==> config.mk <==
export PLATFORM = asap7
export DESIGN_NAME = axi_lite_regfile
export DESIGN_NICKNAME = d
export VERILOG_FILES = /design/src/rtl/axi_lite_regfile.sv
export SDC_FILE = /design/constraint.sdc
export NUM_CORES = 1
export LEC_CHECK = 0
export BUFFER_PORTS_ARGS = -buffer_cell BUFx2_ASAP7_75t_R
export CAP_MARGIN = 10
export CORE_AREA = 2 2 37 37.2
export CORNER = WC
export CTS_CLUSTER_SIZE = 28
export DETAILED_ROUTE_END_ITERATION = 10
export DIE_AREA = 0 0 39 39.2
export PLACE_DENSITY = 0.66
export SLEW_MARGIN = 20
export SYNTH_ARGS = -nofsm -noshare
export SYNTH_HDL_FRONTEND = slang
export SYNTH_SLANG_ARGS = --single-unit
==> constraint.sdc <==
# times in ps, capacitances in fF
create_clock -name clk -period 420 [get_ports clk]
set_clock_uncertainty 5 [all_clocks]
set_input_delay 84 -clock clk [delete_from_list [all_inputs] [get_ports clk]]
set_output_delay 84 -clock clk [all_outputs]
set_load 10 [all_outputs]
==> src/rtl/axi_lite_regfile.sv <==
// AXI-Lite slave register file: NUM_REGS word registers with byte strobes,
// optional read-only registers sourced from host inputs, and per-register write pulses.
module axi_lite_regfile #(
   parameter int ADDR_WIDTH = 8,
   parameter int DATA_WIDTH = 32,
   parameter int NUM_REGS   = 16,
   parameter logic [NUM_REGS-1:0] RO_MASK = '0
) (
   input  logic                           clk,
   input  logic                           rst_n,
   input  logic                           AWVALID,
   output logic                           AWREADY,
   input  logic [ADDR_WIDTH-1:0]          AWADDR,
   input  logic                           WVALID,
   output logic                           WREADY,
   input  logic [DATA_WIDTH-1:0]          WDATA,
   input  logic [DATA_WIDTH/8-1:0]        WSTRB,
   output logic                           BVALID,
   input  logic                           BREADY,
   output logic [1:0]                     BRESP,
   input  logic                           ARVALID,
   output logic                           ARREADY,
   input  logic [ADDR_WIDTH-1:0]          ARADDR,
   output logic                           RVALID,
   input  logic                           RREADY,
   output logic [DATA_WIDTH-1:0]          RDATA,
   output logic [1:0]                     RRESP,
   output logic [NUM_REGS*DATA_WIDTH-1:0] regs_o,
   input  logic [NUM_REGS*DATA_WIDTH-1:0] ro_i,
   output logic [NUM_REGS-1:0]            wr_pulse_o
);

   localparam int STRB_W = DATA_WIDTH / 8;
   localparam int OFFS   = $clog2(STRB_W);
   localparam int IDX_W  = ADDR_WIDTH - OFFS;
   localparam logic [1:0] RESP_OKAY   = 2'b00;
   localparam logic [1:0] RESP_SLVERR = 2'b10;

   // One-hot register select; all zeros when the word index is out of range.
   function automatic logic [NUM_REGS-1:0] decode(input logic [ADDR_WIDTH-1:0] addr);
      logic [IDX_W-1:0] idx;
      decode = '0;
      idx    = addr[ADDR_WIDTH-1:OFFS];
      for (int i = 0; i < NUM_REGS; i++) begin
         decode[i] = (int'(idx) == i);
      end
   endfunction

   function automatic logic [DATA_WIDTH-1:0] merge(input logic [DATA_WIDTH-1:0] old_val,
                                                   input logic [DATA_WIDTH-1:0] new_val,
                                                   input logic [STRB_W-1:0]     strb);
      merge = old_val;
      for (int k = 0; k < STRB_W; k++) begin
         if (strb[k]) merge[8*k +: 8] = new_val[8*k +: 8];
      end
   endfunction

   logic                                     aw_held_q, aw_held_d;
   logic [ADDR_WIDTH-1:0]                    aw_addr_q, aw_addr_d;
   logic                                     w_held_q, w_held_d;
   logic [DATA_WIDTH-1:0]                    w_data_q, w_data_d;
   logic [STRB_W-1:0]                        w_strb_q, w_strb_d;
   logic                                     bvalid_q, bvalid_d;
   logic [1:0]                               bresp_q, bresp_d;
   logic [NUM_REGS-1:0]                      wr_pulse_q, wr_pulse_d;
   logic [NUM_REGS-1:0][DATA_WIDTH-1:0]      regs_q, regs_d;
   logic                                     rvalid_q, rvalid_d;
   logic [DATA_WIDTH-1:0]                    rdata_q, rdata_d;
   logic [1:0]                               rresp_q, rresp_d;

   logic                  aw_hs, w_hs, ar_hs, commit, wr_ok;
   logic [ADDR_WIDTH-1:0] cur_awaddr;
   logic [DATA_WIDTH-1:0] cur_wdata;
   logic [STRB_W-1:0]     cur_wstrb;
   logic [NUM_REGS-1:0]   wr_sel, rd_sel;
   logic [DATA_WIDTH-1:0] rd_val;

   // Every channel transfers on a rising edge where VALID and READY are both high;
   // a source keeps VALID and its payload steady until that edge, READY never waits on VALID.
   assign AWREADY    = !aw_held_q && !bvalid_q;
   assign WREADY     = !w_held_q && !bvalid_q;
   assign ARREADY    = !rvalid_q;
   assign BVALID     = bvalid_q;
   assign BRESP      = bresp_q;
   assign RVALID     = rvalid_q;
   assign RDATA      = rdata_q;
   assign RRESP      = rresp_q;
   assign wr_pulse_o = wr_pulse_q;

   always_comb begin
      aw_hs      = AWVALID && AWREADY;
      w_hs       = WVALID && WREADY;
      ar_hs      = ARVALID && ARREADY;
      cur_awaddr = aw_held_q ? aw_addr_q : AWADDR;
      cur_wdata  = w_held_q ? w_data_q : WDATA;
      cur_wstrb  = w_held_q ? w_strb_q : WSTRB;
      commit     = (aw_held_q || aw_hs) && (w_held_q || w_hs);
      wr_sel     = decode(cur_awaddr);
      wr_ok      = |(wr_sel & ~RO_MASK);
      rd_sel     = decode(ARADDR);
   end

   // Read mux samples the pre-commit register contents, so a same-edge read sees the old value.
   always_comb begin
      rd_val = '0;
      for (int i = 0; i < NUM_REGS; i++) begin
         if (rd_sel[i]) rd_val = RO_MASK[i] ? ro_i[i*DATA_WIDTH +: DATA_WIDTH] : regs_q[i];
      end
   end

   always_comb begin
      regs_o = '0;
      for (int i = 0; i < NUM_REGS; i++) begin
         regs_o[i*DATA_WIDTH +: DATA_WIDTH] = RO_MASK[i] ? ro_i[i*DATA_WIDTH +: DATA_WIDTH]
                                                         : regs_q[i];
      end
   end

   always_comb begin
      aw_held_d  = aw_held_q;
      aw_addr_d  = aw_addr_q;
      w_held_d   = w_held_q;
      w_data_d   = w_data_q;
      w_strb_d   = w_strb_q;
      bvalid_d   = bvalid_q;
      bresp_d    = bresp_q;
      wr_pulse_d = '0;
      regs_d     = regs_q;
      if (aw_hs) begin
         aw_held_d = 1'b1;
         aw_addr_d = AWADDR;
      end
      if (w_hs) begin
         w_held_d = 1'b1;
         w_data_d = WDATA;
         w_strb_d = WSTRB;
      end
      if (commit) begin
         aw_held_d = 1'b0;
         w_held_d  = 1'b0;
         bvalid_d  = 1'b1;
         bresp_d   = wr_ok ? RESP_OKAY : RESP_SLVERR;
         if (wr_ok) begin
            wr_pulse_d = wr_sel;
            for (int i = 0; i < NUM_REGS; i++) begin
               if (wr_sel[i] && !RO_MASK[i]) regs_d[i] = merge(regs_q[i], cur_wdata, cur_wstrb);
            end
         end
      end else if (bvalid_q && BREADY) begin
         bvalid_d = 1'b0;
      end
   end

   always_comb begin
      rvalid_d = rvalid_q;
      rdata_d  = rdata_q;
      rresp_d  = rresp_q;
      if (ar_hs) begin
         rvalid_d = 1'b1;
         rdata_d  = (|rd_sel) ? rd_val : '0;
         rresp_d  = (|rd_sel) ? RESP_OKAY : RESP_SLVERR;
      end else if (rvalid_q && RREADY) begin
         rvalid_d = 1'b0;
      end
   end

   always_ff @(posedge clk or negedge rst_n) begin
      if (!rst_n) begin
         aw_held_q  <= 1'b0;
         aw_addr_q  <= '0;
         w_held_q   <= 1'b0;
         w_data_q   <= '0;
         w_strb_q   <= '0;
         bvalid_q   <= 1'b0;
         bresp_q    <= RESP_OKAY;
         wr_pulse_q <= '0;
         regs_q     <= '0;
         rvalid_q   <= 1'b0;
         rdata_q    <= '0;
         rresp_q    <= RESP_OKAY;
      end else begin
         aw_held_q  <= aw_held_d;
         aw_addr_q  <= aw_addr_d;
         w_held_q   <= w_held_d;
         w_data_q   <= w_data_d;
         w_strb_q   <= w_strb_d;
         bvalid_q   <= bvalid_d;
         bresp_q    <= bresp_d;
         wr_pulse_q <= wr_pulse_d;
         regs_q     <= regs_d;
         rvalid_q   <= rvalid_d;
         rdata_q    <= rdata_d;
         rresp_q    <= rresp_d;
      end
   end

endmodule

== After elaboration in Yosys (flattened, before gate mapping) ==
Cells that the tools add are included.
Word-level totals
  output and inout bits: 569
  bits in registers: 612
Cells by class
  multiplexer cells: 32
  equality and inequality tests: 30
  reduce and logical (&&, ||, !) cells: 86
Operators with widths (number)
  $mux 32: 18
  $reduce_and 4->1: 64
  $eq 6x5->1 const B: 16
  $eq 6x4->1 const B: 8
  $mux 16: 2
  $reduce_or 16->1: 2
  $eq 6x3->1 const B: 4
  $eq 6x2->1 const B: 2
  $logic_not 6->1: 2
  $logic_and 1x1->1: 8
  $mux 1: 8
  $mux 8: 1
  $reduce_bool 2->1: 4
  $logic_not 1->1: 4
  $mux 2: 2
  $mux 4: 1
  $logic_or 1x1->1: 2

== Logic depth before layout (Yosys ltp) ==
Gate-level depths: netlist of run 1.
  depth in word-level cells: 18
  depth in mapped cells: 9
  depth with buffers taken out: 5

== Least setup slack after synthesis of run 1 ==
No wires, ideal clock.
  path kind: register to register
  start: register bvalid_q (netlist: BVALID)
  end: register regs_q (netlist bit regs_o[389])
  arrival time: 468.8 ps
  library setup time: 35.5 ps
  slack: -89.3 ps
  stages on the path, launching flop included: 9
  cell sequence: DFFASRHQNx1 -> BUFx2 -> INVx1 -> OA21x2 -> AO211x2 -> BUFx4f -> BUFx3 -> OR5x1 -> OA21x2
Between the ends
  cells in the longest elaborated chain, start to end: 6
  elaborated cells between the ends (all ways): 9
  classes of those cells: reduce/logical (9)
Ends and longest elaborated chain
  from (decl): RTL line 63  | logic bvalid_q, bvalid_d;
  from (signal assigned): RTL line 187  | bvalid_q <= bvalid_d;
  $logic_not 1->1 *: RTL line 80, 81
  $logic_and 1x1->1, on equally long branches: RTL line 80, 81
  $logic_and 1x1->1, on equally long branches: RTL line 91, 92
  $logic_or 1x1->1: RTL line 97  | commit = (aw_held_q || aw_hs) && (w_held_q || w_hs);
  $logic_and 1x1->1 *: RTL line 97
  $reduce_and 4->1 (no source line) *
  to (signal assigned): RTL line 190  | regs_q <= regs_d;
  to (decl): RTL line 66  | logic [NUM_REGS-1:0][DATA_WIDTH-1:0] regs_q, regs_d;
Every way passes the cells marked *; elsewhere a longest branch is shown, timed or not.
A chain may end at the register's enable or synchronous reset.

== Worst setup path in the final report of run 1 ==
  start: register w_held_q
  end: register regs_q (netlist bit regs_o[186])
Between the ends
  cells in the longest elaborated chain, start to end: 6
  elaborated cells between the ends (all ways): 8
  classes of those cells: mux (2); reduce/logical (6)
Ends and longest elaborated chain
  from (decl): RTL line 60  | logic w_held_q, w_held_d;
  from (signal assigned): RTL line 184  | w_held_q <= w_held_d;
  $logic_not 1->1: RTL line 81  | assign WREADY = !w_held_q && !bvalid_q;
  $logic_and 1x1->1: RTL line 81
  $logic_and 1x1->1: RTL line 92  | w_hs = WVALID && WREADY;
  $logic_or 1x1->1: RTL line 97
  $logic_and 1x1->1: RTL line 97
  $reduce_and 4->1 (no source line)
Several ways; a longest one is shown, not always the timed one.

==> results_dict.tcl, run 1 <==
set metrics [dict create \
    outcome "finished with violations" \
    violations_in_the_final_reports "setup timing" \
    route.m3.wl_um 8540 \
    seq_area_frac_synth 0.475 \
    worst_setup_end_kind "register" \
    netlist.area_leader.share 0.475 \
    ctsRootBufferMaster "BUFx8" \
    antenna_cells_inserted 0 \
    ant_nets 0 \
    clk_latency_ps 143 \
    slew_headroom 0.329 \
    criticalPathCategory "register to register" \
    syn_area_per_cell_um2 0.146 \
    synth_area_leader_cell "DFFASRHQNx1" \
    layout-area-overhead-vs-synth_pct 26.1 \
    final.min_clock_period_ps 497 \
    die_width_um 39 \
    routability_congestion_estimate 0.638 \
    timing.critical_path.from_type "register" \
    timing.critical_path.mode_cell "BUFx6f" \
    setup_violations 1050 \
    synth.ff_latch_count 608 \
    ys.warnings.count 1 \
    finalSetupTns_ps -42522 \
    fin_ws_ps -76.8 \
    routed_wl_um 19900 \
    number_of_top_level_design_ports 1140 \
    net_count_reported_at_finish 5283 \
    cts.clk_slew.worst_paths_ps 23 \
    core_um2 1220 \
    worst_pin_slew_ps 215 \
    route.detailed.drc 0 \
    max_stage_delay_ps 100 \
    top_library_cells_by_usage_in_the_layout_fill_and_taps_aside "BUFx2 (817), DFFASRHQNx1 (608), TIEHIx1 (608)" \
    report.final.slew_viol_count 0 \
    place_ws_ps -101 \
    placementRows 129 \
    pwrdens_nw_per_um2 12400 \
    synthFlopType "DFFASRHQNx1" \
    die_y_um 39.2 \
    grt-ovfl-total 0 \
    crit_fanout 28 \
    required_worst_endpoint_ps 514 \
    htree_levels 2 \
    total_leakage_power_nw 7480 \
    cap_violations 0 \
    mappedNetlistArea_um2 485 \
    cts-buffers-inserted 37 \
    crit_path_top_delay_cell "DFFASRHQNx1" \
    hp-class "input pin to register" \
    max-vdd-ir-drop_v 0.00578 \
    most_common_library_cell_in_the_layout_ignoring_fill_and_taps "BUFx2" \
    highest_layer "M7" \
    place_hpwl_um 15200 \
    detailedRoute.firstPassIterationCount 5 \
    setup_repair_after_global_routing_missed_its_margin "true" \
    detail_route.iter0.violations 1386 \
    timing.final.crit_share 1.18 \
    placed_cells 4878 \
    placedInstanceArea_um2 580 \
    tritoncts "done" \
    non_filler_cells_final 5062 \
    clk_path_buf_depth 3 \
    drive_gt1_frac 0.321 \
    grt_pass1_vias 35900 \
    synth_cell_types 39 \
    layout.core_utilization 0.503 \
    avgViaCountPerCell 8.63 \
    routedLengthm2_um 6450 \
    via_count 43700 \
    global_route.usage.total 0.149 \
    m4_length_um 4030 \
    final_hold_viol_count 0 \
    cts_sinks 608 \
    detail_route.wl_per_cell_um 3.93 \
    area_contributors_post_synth "DFFASRHQNx1 (48%), AOI21x1 (9.3%), AND4x1 (8.6%)" \
    io_buffer_count 621 \
    first_pass_grt_wire_length_um 26800 \
    floorplan.initialDensity 0.398 \
    die-area_um2 1530 \
    timing.fmax_mhz 2010 \
    critical_path_arrival_ps 591 \
    design_area_um2 612 \
    grt_max_degree 54 \
    syn-instance-count 3321 \
    async_flop_share 1.00 \
    critical_path.cell_chain "BUFx3 > BUFx6f > AO22x2 > AO211x2 > BUFx12f > OR4x1 > BUFx6f > AOI21x1" \
]
==> through the flow <==
step                      power (mW)  hold WS, ps
after global routing            7.75         9.87
after floorplan                 5.31         50.8
after detailed placement        6.42         80.2
after CTS                       7.54         5.79
final                           7.60         14.9
after global placement          6.40         79.5
==> kinds of logic after synthesis <==
| family | after synthesis | synth area share |
|---|---|---|
| flops | 608 | 0.475 |
| buf+inv | 951 | 0.112 |
| simple gates | 826 | 0.174 |
| other cells | 2 | 0.000180 |
| compound gates | 934 | 0.238 |
==> power by group <==
part | internal [mW] | switching, mW | total (mW)
Sequential | 1.96 | 0.568 | 2.53
Clock | 0.538 | 0.516 | 1.05
Combinational | 1.10 | 2.91 | 4.02
==> metal layers <==
layer  vias to the layer above  GRT usage
M1                       13900          -
M7                           -          0
M6                           6          0
M4                         654     0.0923
M2                       24000      0.342
M3                        5023      0.267
M5                          28     0.0357
==> state kept, by name (all words and copies together) (netlist names) <==
register / count
aw_addr_q: 6
w_data_q: 32
wr_pulse_o: 16
w_held_q: 1
w_strb_q: 4
aw_held_q: 1
RDATA: 32
RRESP: 1
RVALID: 1
BVALID: 1
regs_o: 512
BRESP: 1
==> critical path, delay by kind of cell, from the launching register on <==
kind | cells | cell delay, ps
buf+inv | 4 | 145
compound gates | 3 | 114
simple gates | 1 | 66
flops | 1 | 100
==> area by class of cell <==
cell class                      instances  area (um2)
Clock inverter                         16        1.87
Clock buffer                           50        13.3
Tap cell                              323        9.42
Multi-Input combinational cell       1760         200
Tie cell                              610        26.7
Inverter                              582        25.6
Sequential cell                       608         230
Fill cell                            6324         605
Timing Repair Buffer                 1113         104
==> synth_stat cells, drive strengths merged, types with 16 or more instances <==
library cell / n
DFFASRHQN: 608
OA22: 91
OR3: 22
NOR2: 41
AOI21: 386
NAND2: 68
AND4: 417
BUF: 369
AOI22: 16
OR5: 131
OA31: 20
OAI21: 42
AND2: 22
OA21: 170
OR4: 101
OAI22: 150
AO21: 43
INV: 582
==> path summary, 6_finish.rpt <==
kind                                      end  startpoint  cells after the start  slack (ps)
worst max-delay path              regs_o[186]    w_held_q                      8         -77
worst min-delay path              w_data_q[3]      WVALID                      4          15
worst max register to register    regs_o[186]    w_held_q                      8         -77
worst min register to register      RDATA[22]   RDATA[22]                      1          81
max in group asynchronous         w_data_q[0]       rst_n                      3         279
min in group asynchronous       wr_pulse_o[0]       rst_n                      3          34
==> timing repair <==
| item | CTS | global route |
|---|---|---|
| setup buffers | 9 | 4 |
| pin swaps | 23 | 33 |
| endpoints found under the setup margin | 1099 | 1078 |
| hold buffers | 91 | 0 |
| cloned | 13 | 1 |
| endpoints found under the hold margin | 82 | 0 |
Note: power is estimated with default switching activity, not from simulation.
==> inputs of run 2 (changes only) <==
==> config.mk (replaced) <==
export PLATFORM = asap7
export DESIGN_NAME = axi_lite_regfile
export DESIGN_NICKNAME = d
export VERILOG_FILES = /design/src/rtl/axi_lite_regfile.sv
export SDC_FILE = /design/constraint.sdc
export NUM_CORES = 1
export LEC_CHECK = 0
export CAP_MARGIN = 10
export CORE_ASPECT_RATIO = 2
export CORE_MARGIN = 2
export CORE_UTILIZATION = 45
export CORNER = WC
export CTS_CLUSTER_SIZE = 28
export DETAILED_ROUTE_END_ITERATION = 10
export DONT_BUFFER_PORTS = 1
export PLACE_DENSITY = 0.61
export SLEW_MARGIN = 20
export SYNTH_ARGS = -nofsm -noshare
export SYNTH_HDL_FRONTEND = slang
export SYNTH_SLANG_ARGS = --single-unit
==> constraint.sdc (replaced) <==
# times in ps, capacitances in fF
create_clock -name clk -period 605 [get_ports clk]
set_clock_uncertainty 5 [all_clocks]
set_input_delay 121 -clock clk [delete_from_list [all_inputs] [get_ports clk]]
set_output_delay 121 -clock clk [all_outputs]
set_load 10 [all_outputs]
==> run 2 against run 1 <==
The flow now finishes without violations. Combinational power down 43%. Clock power down 25%. Design area down 14%. Flip-flop and latch count unchanged. First-iteration DRC count down 8.2%. Non-clock buffer count down 946. Critical endpoint is now regs_o[132].
==> results_dict.tcl, run 2 (synthesized netlist as in run 1, its figures left out) <==
set metrics [dict create \
    floorplan.initialDensity 0.454 \
    layout.core_utilization 0.495 \
    setup_repair_after_global_routing_missed_its_margin "false" \
    crit_path_top_delay_cell "DFFASRHQNx1" \
    die_width_um 27.2 \
    r2r-end "regs_o[132]" \
    antenna_cells_inserted 0 \
    setup_violations 0 \
    cts.clk_slew.worst_paths_ps 25 \
    via_count 39200 \
    timing.fmax_mhz 1680 \
    ctsRootBufferMaster "BUFx16f" \
    critical_path_arrival_ps 698 \
    grt-ovfl-total 0 \
    top_library_cells_by_usage_in_the_layout_fill_and_taps_aside "DFFASRHQNx1 (608), TIEHIx1 (608), INVx1 (581)" \
    route.detailed.drc 0 \
    report.final.slew_viol_count 0 \
    criticalPathCategory "register to register" \
    place_hpwl_um 13200 \
    slew_headroom 0.195 \
    timing.hold.worst.start "WVALID" \
    global_route.usage.total 0.156 \
    crit_start "aw_held_q" \
    core_um2 1070 \
    worst_pin_slew_ps 258 \
    clk_path_buf_depth 3 \
    routed_wl_um 18600 \
    io_buffer_count 0 \
    cts_sinks 608 \
    tritoncts "done" \
    timing.final.crit_share 0.982 \
    cap_violations 0 \
    pwrdens_nw_per_um2 9100 \
    largest_register_ff_count 512 \
    required_worst_endpoint_ps 709 \
    die_y_um 50.4 \
    layout-area-overhead-vs-synth_pct 8.96 \
    crit_fanout 37 \
    clk_latency_ps 127 \
    final.fill_count 5612 \
    die-area_um2 1370 \
    drive_gt1_frac 0.148 \
    final.min_clock_period_ps 594 \
    grt_max_degree 171 \
    routability_congestion_estimate 0.612 \
    total_leakage_power_nw 5370 \
    placementRows 171 \
    detail_route.wl_per_cell_um 4.52 \
    first_pass_grt_wire_length_um 24900 \
    critical_path.cell_chain "BUFx2 > OR2x2 > AND4x2 > OA21x2 > BUFx6f > BUFx16f > AND4x1 > AOI21x1" \
    ant_nets 0 \
    outcome "completed" \
    cts-buffers-inserted 31 \
    worstSetupEndpoint "regs_o[132]" \
    worst_setup_end_kind "register" \
    final_hold_viol_count 0 \
    timing.critical_path.from_type "register" \
    worst_r2r_startpoint "aw_held_q" \
    detail_route.iter0.violations 1273 \
    max_stage_delay_ps 99 \
    detailedRoute.firstPassIterationCount 5 \
    post-cts-setup-buffer-count 0 \
    avgViaCountPerCell 9.51 \
    reg2reg_path_depth 8 \
    max-vdd-ir-drop_v 0.00308 \
    net_count_reported_at_finish 4331 \
    grt_pass1_vias 31700 \
    number_of_top_level_design_ports 1140 \
    reg2reg_setup_slack_ps 11 \
    finalSetupTns_ps 0 \
    hp-class "input pin to register" \
    htree_levels 1 \
]
==> run 2: cell count changes in the layout (fill, tap and decap cells not counted), sizes merged <==
cell and delta:
BUF -954, CKINVDC +1, INV -2
==> run 2: worst max-delay path: cells and delay by family, from the launching register on <==
| family | cells | cell delay, ps |
|---|---|---|
| AND/OR/NAND/NOR | 3 | 197 |
| buffers and inverters | 3 | 164 |
| flip-flops | 1 | 99 |
| AO/OA/AOI/OAI | 2 | 61 |
==> run 2: what timing repair did <==
item                       in CTS  in global routing
hold buffers                   46                  1
hold endpoints to repair      129                 35
setup endpoints to repair       0                 17
==> run 2: power by group <==
group | switching (mW) | internal, mW | leakage, nW
logic | 1.89 | 0.397 | 3380
registers | 0.366 | 1.36 | 1640
clock network | 0.342 | 0.450 | 357
==> run 2: through the flow <==
stage	hold WS (ps)	std cells	total power, mW	setup slack (ps)	instance area [um2]
floorplan	75.6	3929	3.67	95.7	511
global placement	78.8	4016	4.00	39.1	505
CTS	0.719	4119	4.79	21.7	526
finish	15.1	4126	4.81	11.2	528
detailed placement	78.9	4016	4.01	35.5	505
global route	7.21	4126	4.91	1.45	528
==> run 2: worst min path at each step <==
stage / endpoint / slack (ps) / cells after the start
finish: w_data_q[3] / 15 / 2
global placement: RDATA[9] / 79 / 1
CTS: aw_addr_q[6] / 0.7 / 2
floorplan: RDATA[10] / 76 / 1
global route: w_data_q[3] / 7 / 2
detailed placement: RDATA[11] / 79 / 1
==> run 2: cell type report <==
cell class	count	area, um2	share of cell area
Sequential cell	608	230	0.436
Multi-Input combinational cell	1760	200	0.378
Tie cell	610	26.7	0.0505
Inverter	582	25.5	0.0482
Timing Repair Buffer	167	18.9	0.0357
Clock buffer	42	15.1	0.0285
Tap cell	342	9.97	0.0189
Clock inverter	15	1.79	0.00339
==> run 2: routing by layer <==
metal | wire, um | track usage
M2 | 6080 | 0.350
M6 | 3 | 0
M3 | 8390 | 0.293
M7 | 0 | 0
M4 | 3460 | 0.0930
M5 | 702 | 0.0339
==> inputs of run 3 (changes only) <==
--- a/config.mk
+++ b/config.mk
@@ -13,7 +13,8 @@
 export CTS_CLUSTER_SIZE = 28
 export DETAILED_ROUTE_END_ITERATION = 10
 export DONT_BUFFER_PORTS = 1
-export PLACE_DENSITY = 0.61
+export GPL_ROUTABILITY_DRIVEN = 0
+export PLACE_DENSITY = 0.63
 export SLEW_MARGIN = 20
 export SYNTH_ARGS = -nofsm -noshare
 export SYNTH_HDL_FRONTEND = slang
==> run 3 against run 2 <==
Flip-flop and latch count stayed put. First-iteration DRC count is 13% lower. Sequential share of layout area is 0.097 points lower. Register-to-register slack worse by 3 ps. Fmax is 0.58% lower. Non-clock buffer count is 24 higher. Total power is 0.17% lower. Critical path type unchanged. Clock power is 2% lower. Combinational power hardly changed. Core utilization is 0.11 points higher. Hold slack worse by 3.7 ps. Largest cell class unchanged. Routed wire length is 0.95% lower.
==> results_dict.tcl, run 3 (synthesized netlist as in run 1, its figures left out) <==
set metrics [dict create \
    outcome "completed" \
    die-area_um2 1370 \
    route.detailed.drc 0 \
    final_hold_viol_count 0 \
    final.min_clock_period_ps 597 \
    hp-class "input pin to async pin" \
    setup_repair_after_global_routing_missed_its_margin "false" \
    cts.hold.buffers_added 46 \
    max-vdd-ir-drop_v 0.00285 \
    timing.final.crit_share 0.987 \
    worst_pin_slew_ps 249 \
    die_width_um 27.2 \
    core_um2 1070 \
    criticalPathCategory "register to register" \
    timing.critical_path.from_type "register" \
    slew_headroom 0.222 \
    post-cts-setup-buffer-count 0 \
    pwrdens_nw_per_um2 9060 \
    avgViaCountPerCell 9.45 \
    detail_route.wl_per_cell_um 4.45 \
    setup_violations 0 \
    floorplan.initialDensity 0.454 \
    r2r-end "regs_o[32]" \
    final.fill_count 5419 \
    clk_latency_ps 127 \
    required_worst_endpoint_ps 683 \
    placementRows 171 \
    critical_path_arrival_ps 675 \
    largest_register_ff_count 512 \
    ant_nets 0 \
    drive_gt1_frac 0.152 \
    design_area_um2 529 \
    reg2reg_path_depth 6 \
    worst_setup_end_kind "register" \
    ctsRootBufferMaster "BUFx16f" \
    io_buffer_count 0 \
    crit_fanout 71 \
    tritoncts "done" \
    report.final.slew_viol_count 0 \
    die_y_um 50.4 \
    place_hpwl_um 13500 \
    worst_r2r_startpoint "aw_held_q" \
    finalSetupTns_ps 0 \
    placedInstanceArea_um2 508 \
    cts-buffers-inserted 31 \
    cap_violations 0 \
    via_count 39200 \
    detail_route.iter0.violations 1104 \
    net_count_reported_at_finish 4355 \
    clk_path_buf_depth 3 \
    grt-ovfl-total 0 \
    grt_max_degree 130 \
    routed_wl_um 18500 \
    total_leakage_power_nw 5420 \
    reg2reg_setup_slack_ps 8 \
    cts_sinks 608 \
    number_of_top_level_design_ports 1140 \
    cts.clk_slew.worst_paths_ps 24 \
    grt_pass1_vias 31800 \
    global_route.usage.total 0.154 \
    layout-area-overhead-vs-synth_pct 9.20 \
    first_pass_grt_wire_length_um 24700 \
    detailedRoute.firstPassIterationCount 5 \
    antenna_cells_inserted 0 \
    timing.fmax_mhz 1670 \
    top_library_cells_by_usage_in_the_layout_fill_and_taps_aside "DFFASRHQNx1 (608), TIEHIx1 (608), INVx1 (581)" \
    htree_levels 1 \
]
## run 3: cell types whose count changed in the layout (fill, tap and decap cells not counted), sizes merged
cell / change
CKINVDC: -2
INV: -2
BUF: +25
## run 3: worst max-delay path by stage
| stage | start | end | slack (ps) |
|---|---|---|---|
| 6_report | aw_held_q | regs_o[32] | 8 |
| 5_1_grt | aw_held_q | regs_o[32] | 13 |
| 4_1_cts | aw_held_q | regs_o[35] | 44 |
| 3_5_place_dp | aw_held_q | regs_o[37] | 52 |
| 3_3_place_gp | aw_held_q | regs_o[35] | 55 |
| 2_1_floorplan | BVALID | regs_o[389] | 96 |
## run 3: critical path, stage by stage, from the launching register on
cell	delay, ps
DFFASRHQNx1	105
BUFx2	61
AO22x2	59
AO211x2	46
BUFx6f	49
OR4x1	151
AOI21x1	35
## run 3: cell type report
| cell class | instances | area (um2) | area share |
|---|---|---|---|
| repair buffers | 191 | 21.0 | 0.0397 |
| well taps | 342 | 9.97 | 0.0188 |
| tie cells | 610 | 26.7 | 0.0504 |
| clock inverters | 11 | 0.933 | 0.00176 |
| inverters | 582 | 25.5 | 0.0481 |
| clock buffers | 43 | 15.0 | 0.0284 |
| multi-input cells | 1760 | 200 | 0.377 |
| flip-flops and latches | 608 | 230 | 0.435 |
## run 3: metrics by stage
step	total power [mW]	worst slack (ps)	util	std cells	hold slack, ps
after floorplan	3.67	95.7	-	3929	75.6
after global placement	4.00	54.8	0.476	4041	78.5
after global routing	4.90	13.5	0.496	4147	1.34
after detailed placement	4.01	52.0	0.476	4041	78.9
after CTS	4.78	44.2	0.494	4141	5.03
final	4.80	7.70	0.496	4147	11.4
## run 3: routing by layer
layer / global-route usage / wire [um] / vias up
M7: 0 / 1 / -
M4: 0.0944 / 3380 / 500
M2: 0.336 / 5980 / 22300
M5: 0.0343 / 680 / 22
M6: 0.000994 / 19 / 2
M1: - / - / 12100
M3: 0.293 / 8390 / 4267
## run 3: report_power, final
part	internal, mW	switching [mW]	leakage, nW	total [mW]
sequential	1.36	0.367	1640	1.73
combinational	0.403	1.89	3430	2.30
clock	0.444	0.332	348	0.777
total	2.21	2.59	5420	4.80
